==> config.mk <==
export PLATFORM = ihp-sg13g2
export DESIGN_NAME = write_buffer_id_alloc
export DESIGN_NICKNAME = d
export VERILOG_FILES = /design/src/rtl/write_buffer_id_alloc.sv
export SDC_FILE = /design/constraint.sdc
export NUM_CORES = 1
export LEC_CHECK = 0
export BUFFER_PORTS_ARGS = -buffer_cell sg13g2_buf_4
export CAP_MARGIN = 20
export CORE_MARGIN = 22
export CORE_UTILIZATION = 53
export CTS_CLUSTER_SIZE = 6
export DETAILED_ROUTE_END_ITERATION = 8
export GPL_ROUTABILITY_DRIVEN = 0
export PLACE_DENSITY_LB_ADDON = 0.3
export SLEW_MARGIN = 30
export SYNTH_ARGS = -nofsm -noshare
export SYNTH_HDL_FRONTEND = slang
export SYNTH_SLANG_ARGS = --single-unit
==> constraint.sdc <==
create_clock -name clk -period 2.5 [get_ports clk]
set_input_delay 0 -clock clk [delete_from_list [all_inputs] [get_ports clk]]
set_output_delay 0 -clock clk [all_outputs]
set_load 0.02 [all_outputs]
==> src/rtl/write_buffer_id_alloc.sv <==
// Write-buffer slot ID allocator: keeps the free list of wbuf slot IDs, grants
// one slot per accepted upstream write, issues the enqueue into write_buffer and
// reclaims slots when write_buffer returns them.

package write_buffer_id_alloc_pkg;
    typedef struct packed {
        int unsigned wbufSize;
    } mpc_u_t;

    typedef struct packed {
        mpc_u_t      u;
        int unsigned wbufWidth;
    } mpc_cfg_t;
endpackage

module write_buffer_id_alloc #(
    parameter write_buffer_id_alloc_pkg::mpc_cfg_t Cfg = '{u: '{wbufSize: 32'd4}, wbufWidth: 32'd3},
    parameter type wbufWidth_t = logic [Cfg.wbufWidth-1:0],
    parameter type wbuf_req_t  = logic [Cfg.wbufWidth+127:0]
) (
    input  logic         clk,
    input  logic         rst_n,
    input  logic         wr_req_valid,
    output logic         wr_req_ready,
    input  logic [127:0] wr_req_wdata,
    output wbufWidth_t   wr_alloc_id,
    output logic         xbar_req_valid,
    output wbuf_req_t    xbar_req,
    input  logic         xbar_rsp_free_valid,
    input  wbufWidth_t   xbar_rsp_free_id,
    output logic [Cfg.wbufWidth:0] free_cnt,
    output logic         err_bad_free
);
    localparam int N  = int'(Cfg.u.wbufSize);
    localparam int W  = int'(Cfg.wbufWidth);
    localparam int PW = $clog2(N);
    localparam logic [W:0]    N_V   = (W+1)'(N);
    localparam logic [PW-1:0] LAST  = PW'(N - 1);

    logic [W-1:0]        fifo [N];
    logic [PW-1:0]       head;
    logic [PW-1:0]       tail;
    // Sized to the full ID space so any returned ID indexes it directly;
    // entries at or above N are never set.
    logic [(1<<W)-1:0]   bitmap;

    logic accept;
    logic ret_in_range;
    logic ret_ok;
    logic ret_bad;

    assign wr_req_ready = (free_cnt != '0);
    assign wr_alloc_id  = wbufWidth_t'(fifo[head]);
    assign accept       = wr_req_valid & wr_req_ready;

    // A return is only legal for an in-range ID that is outstanding in the
    // registered bitmap; this also rejects returning the ID granted this cycle.
    assign ret_in_range = ({1'b0, W'(xbar_rsp_free_id)} < N_V);
    assign ret_ok       = xbar_rsp_free_valid & ret_in_range & bitmap[W'(xbar_rsp_free_id)];
    assign ret_bad      = xbar_rsp_free_valid & ~ret_ok;

    // Free list, pointers, outstanding bitmap and free counter.
    always_ff @(posedge clk or negedge rst_n) begin
        if (!rst_n) begin
            for (int i = 0; i < N; i++) fifo[i] <= W'(i);
            head     <= '0;
            tail     <= '0;
            bitmap   <= '0;
            free_cnt <= N_V;
        end else begin
            if (accept) begin
                head                <= (head == LAST) ? '0 : head + 1'b1;
                bitmap[fifo[head]]  <= 1'b1;
            end
            if (ret_ok) begin
                fifo[tail]                      <= W'(xbar_rsp_free_id);
                tail                            <= (tail == LAST) ? '0 : tail + 1'b1;
                bitmap[W'(xbar_rsp_free_id)]    <= 1'b0;
            end
            free_cnt <= free_cnt + {{W{1'b0}}, ret_ok} - {{W{1'b0}}, accept};
        end
    end

    // Enqueue one cycle after accept; payload holds its last value between pulses.
    always_ff @(posedge clk or negedge rst_n) begin
        if (!rst_n) begin
            xbar_req_valid <= 1'b0;
            xbar_req       <= '0;
        end else begin
            xbar_req_valid <= accept;
            if (accept) xbar_req <= wbuf_req_t'({fifo[head], wr_req_wdata});
        end
    end

    // One-cycle error pulse for a dropped return.
    always_ff @(posedge clk or negedge rst_n) begin
        if (!rst_n) err_bad_free <= 1'b0;
        else        err_bad_free <= ret_bad;
    end

endmodule

==> results of run 1 <==
==> power by group <==
group,switching [µW],internal (µW)
logic,1190,1510
clock network,892,1900
registers,409,4430
==> registers in the layout, summed over array words and instances (netlist names) <==
signal,count
fifo,12
tail,2
xbar_req_valid,1
free_cnt,4
err_bad_free,1
xbar_req,131
head,2
bitmap,4
==> path summary, 6_finish.rpt <==
kind | start | end | slack, ns | depth (start not counted)
worst max-delay path | free_cnt[2]$_DFF_PN1_ | xbar_req[79]$_DFFE_PN0P_ | 0.91 | 7
worst min-delay path | rst_n | xbar_req[57]$_DFFE_PN0P_ | 0.21 | 2
worst max register to register | free_cnt[2]$_DFF_PN1_ | xbar_req[79]$_DFFE_PN0P_ | 0.91 | 7
worst min register to register | fifo[5]$_DFFE_PN0P_ | fifo[5]$_DFFE_PN0P_ | 0.27 | 1
max in group asynchronous | rst_n | xbar_req[127]$_DFFE_PN0P_ | 1.32 | 6
min in group clk | wr_req_wdata[50] | xbar_req[50]$_DFFE_PN0P_ | 0.21 | 3
==> cells by family (layout without fill, tap and decap cells) <==
group                     count (synthesis)  after routing  synth area share [%]
DFF                                     157            157                  64.9
muxes                                   143            143                  22.4
and+or+nand+nor                          51             51                  4.47
buffers and inverters                    37            523                  6.17
AOI/OAI and AO/OA                        16             16                  1.48
xor gates and xnor gates                  5              5                 0.612
==> through the flow <==
step / power, µW / hold slack [ns] / utilization (%)
after floorplan: 6150 / 0.0905 / -
after CTS: 10200 / 0.159 / 87.7
after global routing: 10600 / 0.184 / 87.7
final: 10300 / 0.208 / 87.7
after detailed placement: 7290 / 0.167 / 70.8
after global placement: 7220 / 0.163 / 70.8
==> synthesized netlist by cell type (2+ instances only) <==
| library cell | count | area, µm² |
|---|---|---|
| buf_4 | 3 | 43.5 |
| a21oi_2 | 4 | 58.1 |
| buf_2 | 3 | 27.2 |
| xor2_1 | 2 | 29.0 |
| or2_1 | 2 | 18.1 |
| nand2_1 | 9 | 65.3 |
| nand2b_1 | 6 | 54.4 |
| a21oi_1 | 3 | 27.2 |
| nand3b_1 | 4 | 50.8 |
| and4_1 | 2 | 29.0 |
| o21ai_1 | 6 | 54.4 |
| xnor2_1 | 3 | 43.5 |
| dfrbpq_1 | 157 | 7690 |
| a22oi_1 | 2 | 21.7 |
| inv_1 | 12 | 65.3 |
| nor3_1 | 4 | 36.3 |
| or4_2 | 3 | 49.0 |
| nand4_1 | 3 | 32.7 |
| buf_8 | 10 | 236 |
| nor2b_1 | 4 | 36.3 |
| and3_1 | 2 | 25.4 |
| nor2b_2 | 3 | 38.1 |
| mux2_1 | 139 | 2520 |
| mux4_1 | 3 | 114 |
| nand3_1 | 4 | 36.3 |
| buf_16 | 7 | 318 |
==> final cells by class <==
type | instances | area (µm²) | share of cell area [%]
clock buffers | 49 | 1500 | 7.80
clock inverters | 3 | 16.3 | 0.0847
inverters | 13 | 99.8 | 0.517
multi-input cells | 215 | 3430 | 17.8
flip-flops and latches | 157 | 7690 | 39.9
repair buffers | 458 | 6540 | 33.9
==> per-layer routing <==
| metal | track usage (%) | routed length, µm | part of all wire (%) | vias up |
|---|---|---|---|---|
| Metal5 | 0 | 26 | 0.072 | - |
| Metal4 | 0.667 | 1050 | 2.9 | 8 |
| Metal3 | 19.2 | 15600 | 43 | 150 |
| Metal2 | 33.1 | 19300 | 54 | 2653 |
| Metal1 | - | - | - | 2552 |
==> placed cells by master (no fill, tap or decap), types with 4 or more instances in the layout <==
cell / netlist / layout
buf_4: 3 / 275
dfrbpq_1: 157 / 157
mux2_1: 139 / 139
dlygate4sd3_1: 0 / 134
buf_1: 1 / 44
buf_8: 10 / 33
buf_16: 7 / 16
inv_1: 12 / 15
nand2_1: 9 / 9
nand2b_1: 6 / 6
o21ai_1: 6 / 6
buf_2: 3 / 5
nand3_1: 4 / 4
nand3b_1: 4 / 4
nor3_1: 4 / 4
a21oi_2: 4 / 4
nor2b_1: 4 / 4
==> critical path: cells and delay by family, from the launching register on <==
kind / cells / cell delay [ns]
flip-flops: 1 / 0.22
AO/OA/AOI/OAI: 1 / 0.25
AND/OR/NAND/NOR: 1 / 0.12
multiplexers: 1 / 0.24
buffers and inverters: 4 / 0.64
==> repair_timing <==
item                      4_1_cts  5_1_grt
setup buffers                   0        0
hold endpoints to repair      152        0
hold buffers                  134        0
==> metrics.yaml, run 1 <==
run_status:
  violations: "max-fanout violations"
  status: "finished, violations left"
clock_network:
  clkSlewWorstSetupHoldPaths_ns: 0.03
  clock_tree.root_cell: "buf_8"
  clock_sinks: 157
  clk_latency_ns: 0.37
  cts-buffers-inserted: 49
  cts_buffer_depth: 3
  h-tree-depth: 5
  cts_resized: 0
  cts_tree: "built"
global_route:
  grt-ovfl-total: 0
  grt_max_degree: 17
  track_usage_pct: 12.8
  grt_pass1_wl_mm: 51.6
  antenna_found_initial: 0
  grt_pass1_vias: 5794
critical_path:
  start_kind: "flip-flop"
  crit_fanout: 8
  worst_path_most_repeated_cell: "buf_1"
  critPathSlowestCell: "a21o_2"
  required_ns: 2.74
  cp-end-kind: "flip-flop"
  worstSetupPathType: "flip-flop to flip-flop"
  critPathMaxStageDelay_ns: 0.25
  cp_data_arrival_time_ns: 1.83
  path_cells: "nor2b_2 -> a21o_2 -> inv_16 -> buf_1 -> buf_2 -> buf_1 -> mux2_1"
floorplanning:
  die_height_um: 194
  fp.dieW_um: 194
  io_pins: 276
  coreArea_um2: 22000
  tapCellCount: 0
  start_util_pct: 53.9
  dieArea_um2: 37500
  floorplan.rows: 39
detailed_routing:
  num_vias: 5363
  drc: 0
  avgRoutedWirePerCell_um: 40.2
  viasPerCell: 5.99
  ant_nets: 0
  wirelength_mm: 36.0
  first_pass_iters: 4
  drtIter0Drc: 299
placement:
  placed_cell_area_um2: 15600
  placedCellCount: 709
  io_buffers: 275
  pre_cts_slack_ns: 0.980
  hpwl_mm: 22.7
sta:
  relSlewSlack_pct: 85.6
  drv_fanout: 1
  min_period_ns: 1.59
  setup_slack_ns: 0.908
  fmax_mhz: 628
  min_period_over_period_pct: 63.7
  setup_viol: 0
  tns_ns: 0
  hold_viol: 0
  rsz0062_at_grt: "no"
  slew_viol_final: 0
  fin_worst_skew_ns: 0.0107
  tightest_slew_ns: 0.361
logic_synthesis:
  syn_nets: 544
  syn_area_um2: 11900
  synthCells: 409
  ys_warn_count: 1
  synth.distinct_cells: 35
  synth-seq-cells: 157
  ys_seq_area_share_pct: 64.9
  ys.flop_type: "dfrbpq_1"
  syn_area_per_cell_um2: 29.0
power_and_ir_drop:
  vdd_ir_drop_max_v: 0.00772
  p_per_area_nw_per_um2: 535
  power.leakage_uw: 0.434
hold_path:
  hold_class: "primary input to async pin"
final_layout:
  areaGrowthSynthToFinish_pct: 62.7
  layout-drive-gt1-share_pct: 38.4
  nets: 1029
  instances_no_fill: 895
  fillerInstances: 512
  antenna_cells: 0
  fin_area_um2: 19300
run:
  cap_viol_max_count: 0
(Power assumes the default switching activity.)
==> run 2: changes to the inputs <==
- ABC_AREA: default -> 1
- CORE_UTILIZATION: 53 -> 44
- clock period: 2.5 -> 1.3 ns (I/O delays scaled with it)
==> run 2 against run 1 <==
  * The flow still finishes with violations (max-fanout violations)
  * Final cell count rose by 5.4%
  * Register-to-register slack got worse by 0.75 ns
  * Setup slack got worse by 0.77 ns
  * Sequential share of layout area fell by 0.65 points
  * Critical endpoint is now wr_alloc_id[0]
==> metrics.yaml, run 2 <==
placement:
  io_buffers: 275  # unchanged
  hpwl_mm: 23.1  # +2.1%
final_layout:
  largest_reg_flops: 131  # unchanged
  reg.largest.list: "xbar_req x131, fifo x12"
  layout-drive-gt1-share_pct: 38.9  # +0.48 points
  max_flop_register: "xbar_req"
  layout_common_cells: "buf_4 (278), dfrbpq_1 (157), dlygate4sd3_1 (133)"
  nets: 1077  # +4.7%
  areaGrowthSynthToFinish_pct: 73.4
  antenna_cells: 0  # unchanged
  final_common_cell: "buf_4"
  fin_util_pct: 77.3  # -10 points
global_route:
  grt_max_degree: 17  # unchanged
  grt_pass1_vias: 5672  # -2.1%
  antenna_found_initial: 0  # unchanged
  gr-usage-metal4_pct: 0.351  # -0.32 points
  busiest_layer: "Metal2"
  grt_pass1_wl_mm: 49.7  # -3.6%
  track_usage_pct: 11.0  # -1.9 points
  use_metal3_pct: 15.7  # -3.5 points
  use_metal2_pct: 29.5  # -3.6 points
  grt-ovfl-total: 0  # unchanged
detailed_routing:
  avgRoutedWirePerCell_um: 36.6  # -8.8%
  viasPerCell: 5.54  # -7.6%
  ant_nets: 0  # unchanged
  first_pass_iters: 4  # unchanged
  drc: 0  # unchanged
  drtIter0Drc: 267  # -11%
  num_vias: 5221  # -2.6%
  wirelength_mm: 34.5  # -4.0%
clock_network:
  cts-buffers-inserted: 49  # unchanged
  h-tree-depth: 5  # unchanged
  clock_sinks: 157  # unchanged
  clkSlewWorstSetupHoldPaths_ns: 0.03  # about the same
  cts_buffer_depth: 3  # unchanged
  clock_tree.root_cell: "buf_8"
  cts_tree: "built"
  clk_latency_ns: 0.38  # about the same
critical_path:
  worstSetupPathType: "flip-flop to output pin"
  critPathSlowestCell: "dfrbpq_1"
  cp_data_arrival_time_ns: 1.16  # -0.67 ns
  crit_fanout: 6  # -2
  r2r_start: "free_cnt[0]$_DFF_PN0_"
  cp-end-kind: "output pin"
  start_kind: "flip-flop"
  critPathMaxStageDelay_ns: 0.25  # about the same
  ff2ff_setup_slack_ns: 0.16  # -0.75 ns
  required_ns: 1.30  # -1.44 ns
  reg2reg_depth: 7  # unchanged
  path_cells: "inv_2 -> nor2_1 -> a21oi_1 -> o21ai_1 -> buf_4"
  r2r_end: "xbar_req[111]$_DFFE_PN0P_"
logic_synthesis:
  synthCells: 424  # +3.7%
  synth.distinct_cells: 26  # -26%
  syn_area_per_cell_um2: 26.7  # -8.0%
  yosysTopAreaCell: "dfrbpq_1"
  syn_area_um2: 11300  # -4.6%
  ys_seq_area_share_pct: 68.0  # +3.2 points
  synth_most_common_cell: "dfrbpq_1"
  yosys-top-cells-count: "dfrbpq_1 (157), mux2_1 (129), nor2_1 (24)"
  ys.flop_type: "dfrbpq_1"
  synth-seq-cells: 157  # unchanged
  synth_area_leaders: "dfrbpq_1 (68%), mux2_1 (21%), nor2_1 (1.5%), a21oi_1 (1.5%), nand2_1 (1.1%)"
  ys_warn_count: 1  # unchanged
  syn_nets: 559  # +2.8%
  synth.top_cell.area_share_pct: 68.0  # +3.2 points
hold_path:
  min_path_cells: 4
  holdPathEnd: "xbar_req[82]$_DFFE_PN0P_"
  hp-start: "wr_req_valid"
  hold_class: "primary input to flip-flop"
sta:
  rsz0062_at_grt: "no"
  drv_fanout: 1  # unchanged
  fmax_mhz: 861
  hold_viol: 0  # unchanged
  min_period_ns: 1.16
  fin_worst_skew_ns: 0.00977  # -0.000926 ns
  tns_ns: 0  # unchanged
  min_period_over_period_pct: 89.3
  setup_viol: 0  # unchanged
  tightest_slew_ns: 0.277  # -0.0836 ns
  slew_viol_final: 0  # unchanged
  relSlewSlack_pct: 88.9  # +3.3 points
run_status:
  violations: "max-fanout violations"
  status: "finished, violations left"
run:
  cap_viol_max_count: 0  # unchanged
floorplanning:
  floorplan.rows: 42  # +7.7%
  die_height_um: 204  # +5.5%
  dieArea_um2: 41700  # +11%
  coreArea_um2: 25400  # +15%
  tapCellCount: 0  # unchanged
  io_pins: 276  # unchanged
  start_util_pct: 44.6  # -9.3 points
  fp.dieW_um: 204  # +5.5%
power_and_ir_drop:
  power.leakage_uw: 0.621  # +43%
  p_per_area_nw_per_um2: 965  # +80%
  vdd_ir_drop_max_v: 0.00845  # +9.4%
## run 2: changes by cell type after synthesis, sizes merged, moves of 4 or more
cell and delta:
mux2 -11, a21oi +13, nor2 +26, nand3 +5
nand2 +12, inv +5, nand3b -4, buf -6
## run 2: how the worst max path moves through the flow
stage / startpoint / to / slack [ns] / depth (start not counted)
2_1_floorplan: free_cnt[1]$_DFF_PN0_ / free_cnt[3]$_DFF_PN0_ / 0.07 / 10
3_3_place_gp: free_cnt[0]$_DFF_PN0_ / xbar_req[58]$_DFFE_PN0P_ / 0.14 / 7
3_5_place_dp: bitmap[2]$_DFF_PN0_ / free_cnt[3]$_DFF_PN0_ / 0.05 / 10
4_1_cts: bitmap[2]$_DFF_PN0_ / free_cnt[3]$_DFF_PN0_ / 0.04 / 10
5_1_grt: head[0]$_DFFE_PN0P_ / wr_alloc_id[0] / 0.009 / 5
6_report: head[0]$_DFFE_PN0P_ / wr_alloc_id[0] / 0.14 / 5
## run 2: per-stage QoR
| step | total power, µW | hold slack (ns) | setup WS, ns | cell area, µm² | instances |
|---|---|---|---|---|---|
| global route | 19500 | 0.00640 | 0.00895 | 19600 | 943 |
| CTS | 18700 | 0.0680 | 0.0437 | 19600 | 938 |
| finish | 18900 | 0.00994 | 0.138 | 19600 | 943 |
| global placement | 13000 | 0.163 | 0.143 | 15900 | 753 |
| detailed placement | 13100 | 0.184 | 0.0498 | 15900 | 753 |
| floorplan | 10700 | 0.0721 | 0.0680 | 11300 | 424 |
## run 2: final cells by class
type                            instances  area (µm²)
Sequential cell                       157        7690
Timing Repair Buffer                  485        7010
Fill cell                             824        5760
Multi-Input combinational cell        231        3270
Clock buffer                           49        1500
Inverter                               18         125
Clock inverter                          3        16.3
## run 2: timing repair
item,in CTS,in global routing
setup endpoints to repair,0,5
resized for setup,0,3
setup buffers,0,6
hold endpoints to repair,144,0
hold buffers,133,0
## run 2: cell families after synthesis
family,share of synthesized area [%]
compound gates,2.23
xor+xnor,1.03
buf+inv,3.13
flops,68.0
mux,20.7
simple gates,4.89
## run 2: where the power goes
part           switching [µW]  internal (µW)
logic                    2150           2630
registers                 562           8190
clock network            1730           3650
## run 2: critical path, delay by kind of cell, from the launching register on
kind,cells,cell delay [ns]
AO/OA/AOI/OAI,2,0.24
AND/OR/NAND/NOR,1,0.06
buffers and inverters,2,0.25
flip-flops,1,0.25
## run 2: per-layer routing
metal   part of all wire, %  wire length [µm]
Metal2                   57             19700
Metal3                   40             14000
Metal4                  2.3               799
Metal5                 0.24                82
==> run 3: changes to the inputs <==
- CORE_UTILIZATION: 44 -> 49
- clock period: 1.3 -> 1.12 ns (I/O delays scaled with it)
==> run 3 against run 2 <==
  * The run still ends with max-fanout violations unresolved
  * Core utilization is 9.2 points higher
  * Register-to-register slack worse by 0.15 ns
  * Final area is 1.1% higher
  * Non-clock buffer count is 22 higher
  * Sequential cell count stayed put
  * Largest cell class unchanged
  * Final cell count is 2.4% higher
  * Hold slack better by 0.073 ns
  * Sequential share of layout area is 0.37 points lower
  * Critical path type is now flip-flop to flip-flop
  * Via count is 7.9% higher
==> metrics.yaml, run 3 (synthesis gave the netlist of run 2 again) <==
detailed_routing:
  avgRoutedWirePerCell_um: 38.7  # +5.5%
  first_pass_iters: 4  # unchanged
  drc: 0  # unchanged
  drtIter0Drc: 393  # +47%
  viasPerCell: 5.83  # +5.3%
  ant_nets: 0  # unchanged
  wirelength_mm: 37.3  # +8.1%
  num_vias: 5632  # +7.9%
power_and_ir_drop:
  power.leakage_uw: 0.469  # -24%
  p_per_area_nw_per_um2: 1120  # +16%
  vdd_ir_drop_max_v: 0.0205  # +140%
clock_network:
  clock_tree.root_cell: "buf_8"
  cts-buffers-inserted: 49  # unchanged
  clkSlewWorstSetupHoldPaths_ns: 0.03  # about the same
  clock_sinks: 157  # unchanged
  cts_buffer_depth: 3  # unchanged
  cts_tree: "built"
  clk_latency_ns: 0.37  # about the same
  h-tree-depth: 5  # unchanged
global_route:
  antenna_found_initial: 0  # unchanged
  grt_pass1_vias: 5913  # +4.2%
  grt_max_degree: 17  # unchanged
  grt-ovfl-total: 0  # unchanged
  grt_pass1_wl_mm: 52.8  # +6.3%
  track_usage_pct: 12.8  # +1.8 points
sta:
  setup_viol: 0  # unchanged
  whs_ns: 0.0825  # +0.0725 ns
  min_period_over_period_pct: 98.7
  tightest_slew_ns: 0.258  # -0.0188 ns
  fmax_mhz: 905
  min_period_ns: 1.11
  relSlewSlack_pct: 89.7  # +0.75 points
  slew_viol_final: 0  # unchanged
  tns_ns: 0  # unchanged
  hold_viol: 0  # unchanged
  drv_fanout: 1  # unchanged
  rsz0062_at_grt: "yes"
  fin_worst_skew_ns: 0.00949  # -0.000280 ns
hold_path:
  hold_class: "primary input to flip-flop"
final_layout:
  nets: 1099  # +2.0%
  max_flop_register: "xbar_req"
  antenna_cells: 0  # unchanged
  layout-drive-gt1-share_pct: 40.5  # +1.6 points
  final_common_cell: "buf_4"
  layout_common_cells: "buf_4 (279), dfrbpq_1 (150), dlygate4sd3_1 (133)"
  areaGrowthSynthToFinish_pct: 75.4
  reg.largest.list: "xbar_req x131, fifo x12"
  instances_no_fill: 966  # +2.4%
  largest_reg_flops: 131  # unchanged
run_status:
  status: "finished, violations left"
  violations: "max-fanout violations"
floorplanning:
  coreArea_um2: 22900  # -9.6%
  die_height_um: 196  # -4.1%
  fp.dieW_um: 196  # -4.1%
  io_pins: 276  # unchanged
  floorplan.rows: 40  # -4.8%
  tapCellCount: 0  # unchanged
  dieArea_um2: 38400  # -8.0%
  start_util_pct: 49.3  # +4.7 points
placement:
  hpwl_mm: 22.9  # -0.91%
  io_buffers: 275  # unchanged
  placedCellCount: 762  # +1.2%
critical_path:
  cp-end-kind: "flip-flop"
  worstSetupPathType: "flip-flop to flip-flop"
  start_kind: "flip-flop"
  required_ns: 1.36  # +0.06 ns
  crit_fanout: 5  # -1
  cp_data_arrival_time_ns: 1.35  # +0.19 ns
run:
  cap_viol_max_count: 0  # unchanged
## run 3: area by class of cell
class	count	area, µm²
Clock inverter	3	16.3
Fill cell	565	3100
Multi-Input combinational cell	231	3310
Sequential cell	157	7700
Clock buffer	50	1510
Inverter	18	132
Timing Repair Buffer	507	7150
## run 3: per-layer routing
metal   part of all wire [%]  track usage, %  wire length, µm
Metal4                   4.0           0.800             1500
Metal2                    57            34.6            21300
Metal5                 0.029               0               11
Metal3                    39            17.8            14500
## run 3: worst max-delay path, stage by stage, from the launching register on
cell	delay, ns
dfrbpq_2	0.19
nand2_2	0.07
nand3_1	0.06
nand3_1	0.11
buf_1	0.09
buf_2	0.09
nor2_2	0.08
inv_2	0.05
nor2_2	0.11
nor2_1	0.06
a21oi_1	0.06
## run 3: path summary, 6_finish.rpt
check | to | startpoint | depth (start not counted) | slack [ns]
worst max-delay path | fifo[7]$_DFFE_PN0P_ | bitmap[3]$_DFF_PN0_ | 10 | 0.01
worst min-delay path | xbar_req[123]$_DFFE_PN0P_ | wr_req_valid | 5 | 0.08
worst max register to register | fifo[7]$_DFFE_PN0P_ | bitmap[3]$_DFF_PN0_ | 10 | 0.01
worst min register to register | fifo[8]$_DFFE_PN0P_ | fifo[8]$_DFFE_PN0P_ | 1 | 0.28
max in group asynchronous | xbar_req[112]$_DFFE_PN0P_ | rst_n | 4 | 0.34
min in group asynchronous | xbar_req[71]$_DFFE_PN0P_ | rst_n | 3 | 0.36
## run 3: power breakdown
group	internal (µW)	total, µW	switching, µW
sequential	9530	10200	700
clock	4250	6270	2020
combinational	3150	5780	2630
## run 3: what timing repair did
action | CTS | global route
setup buffers | 3 | 15
setup endpoints to repair | 13 | 52
endpoints found under the hold margin | 147 | 0
pin swaps | 3 | 13
gates resized for setup | 7 | 23
hold buffers | 133 | 0
## run 3: per-stage QoR
step           total power, µW  worst slack [ns]  cell area, µm²  util (%)
2_1_floorplan            12500           -0.0860           11300         -
3_3_place_gp             15100            0.0516           15900      69.3
3_5_place_dp             15200          -0.00808           15900      69.3
4_1_cts                  21800            0.0167           19700      85.7
5_1_grt                  22900           -0.0578           19800      86.5
6_report                 22300            0.0145           19800      86.5
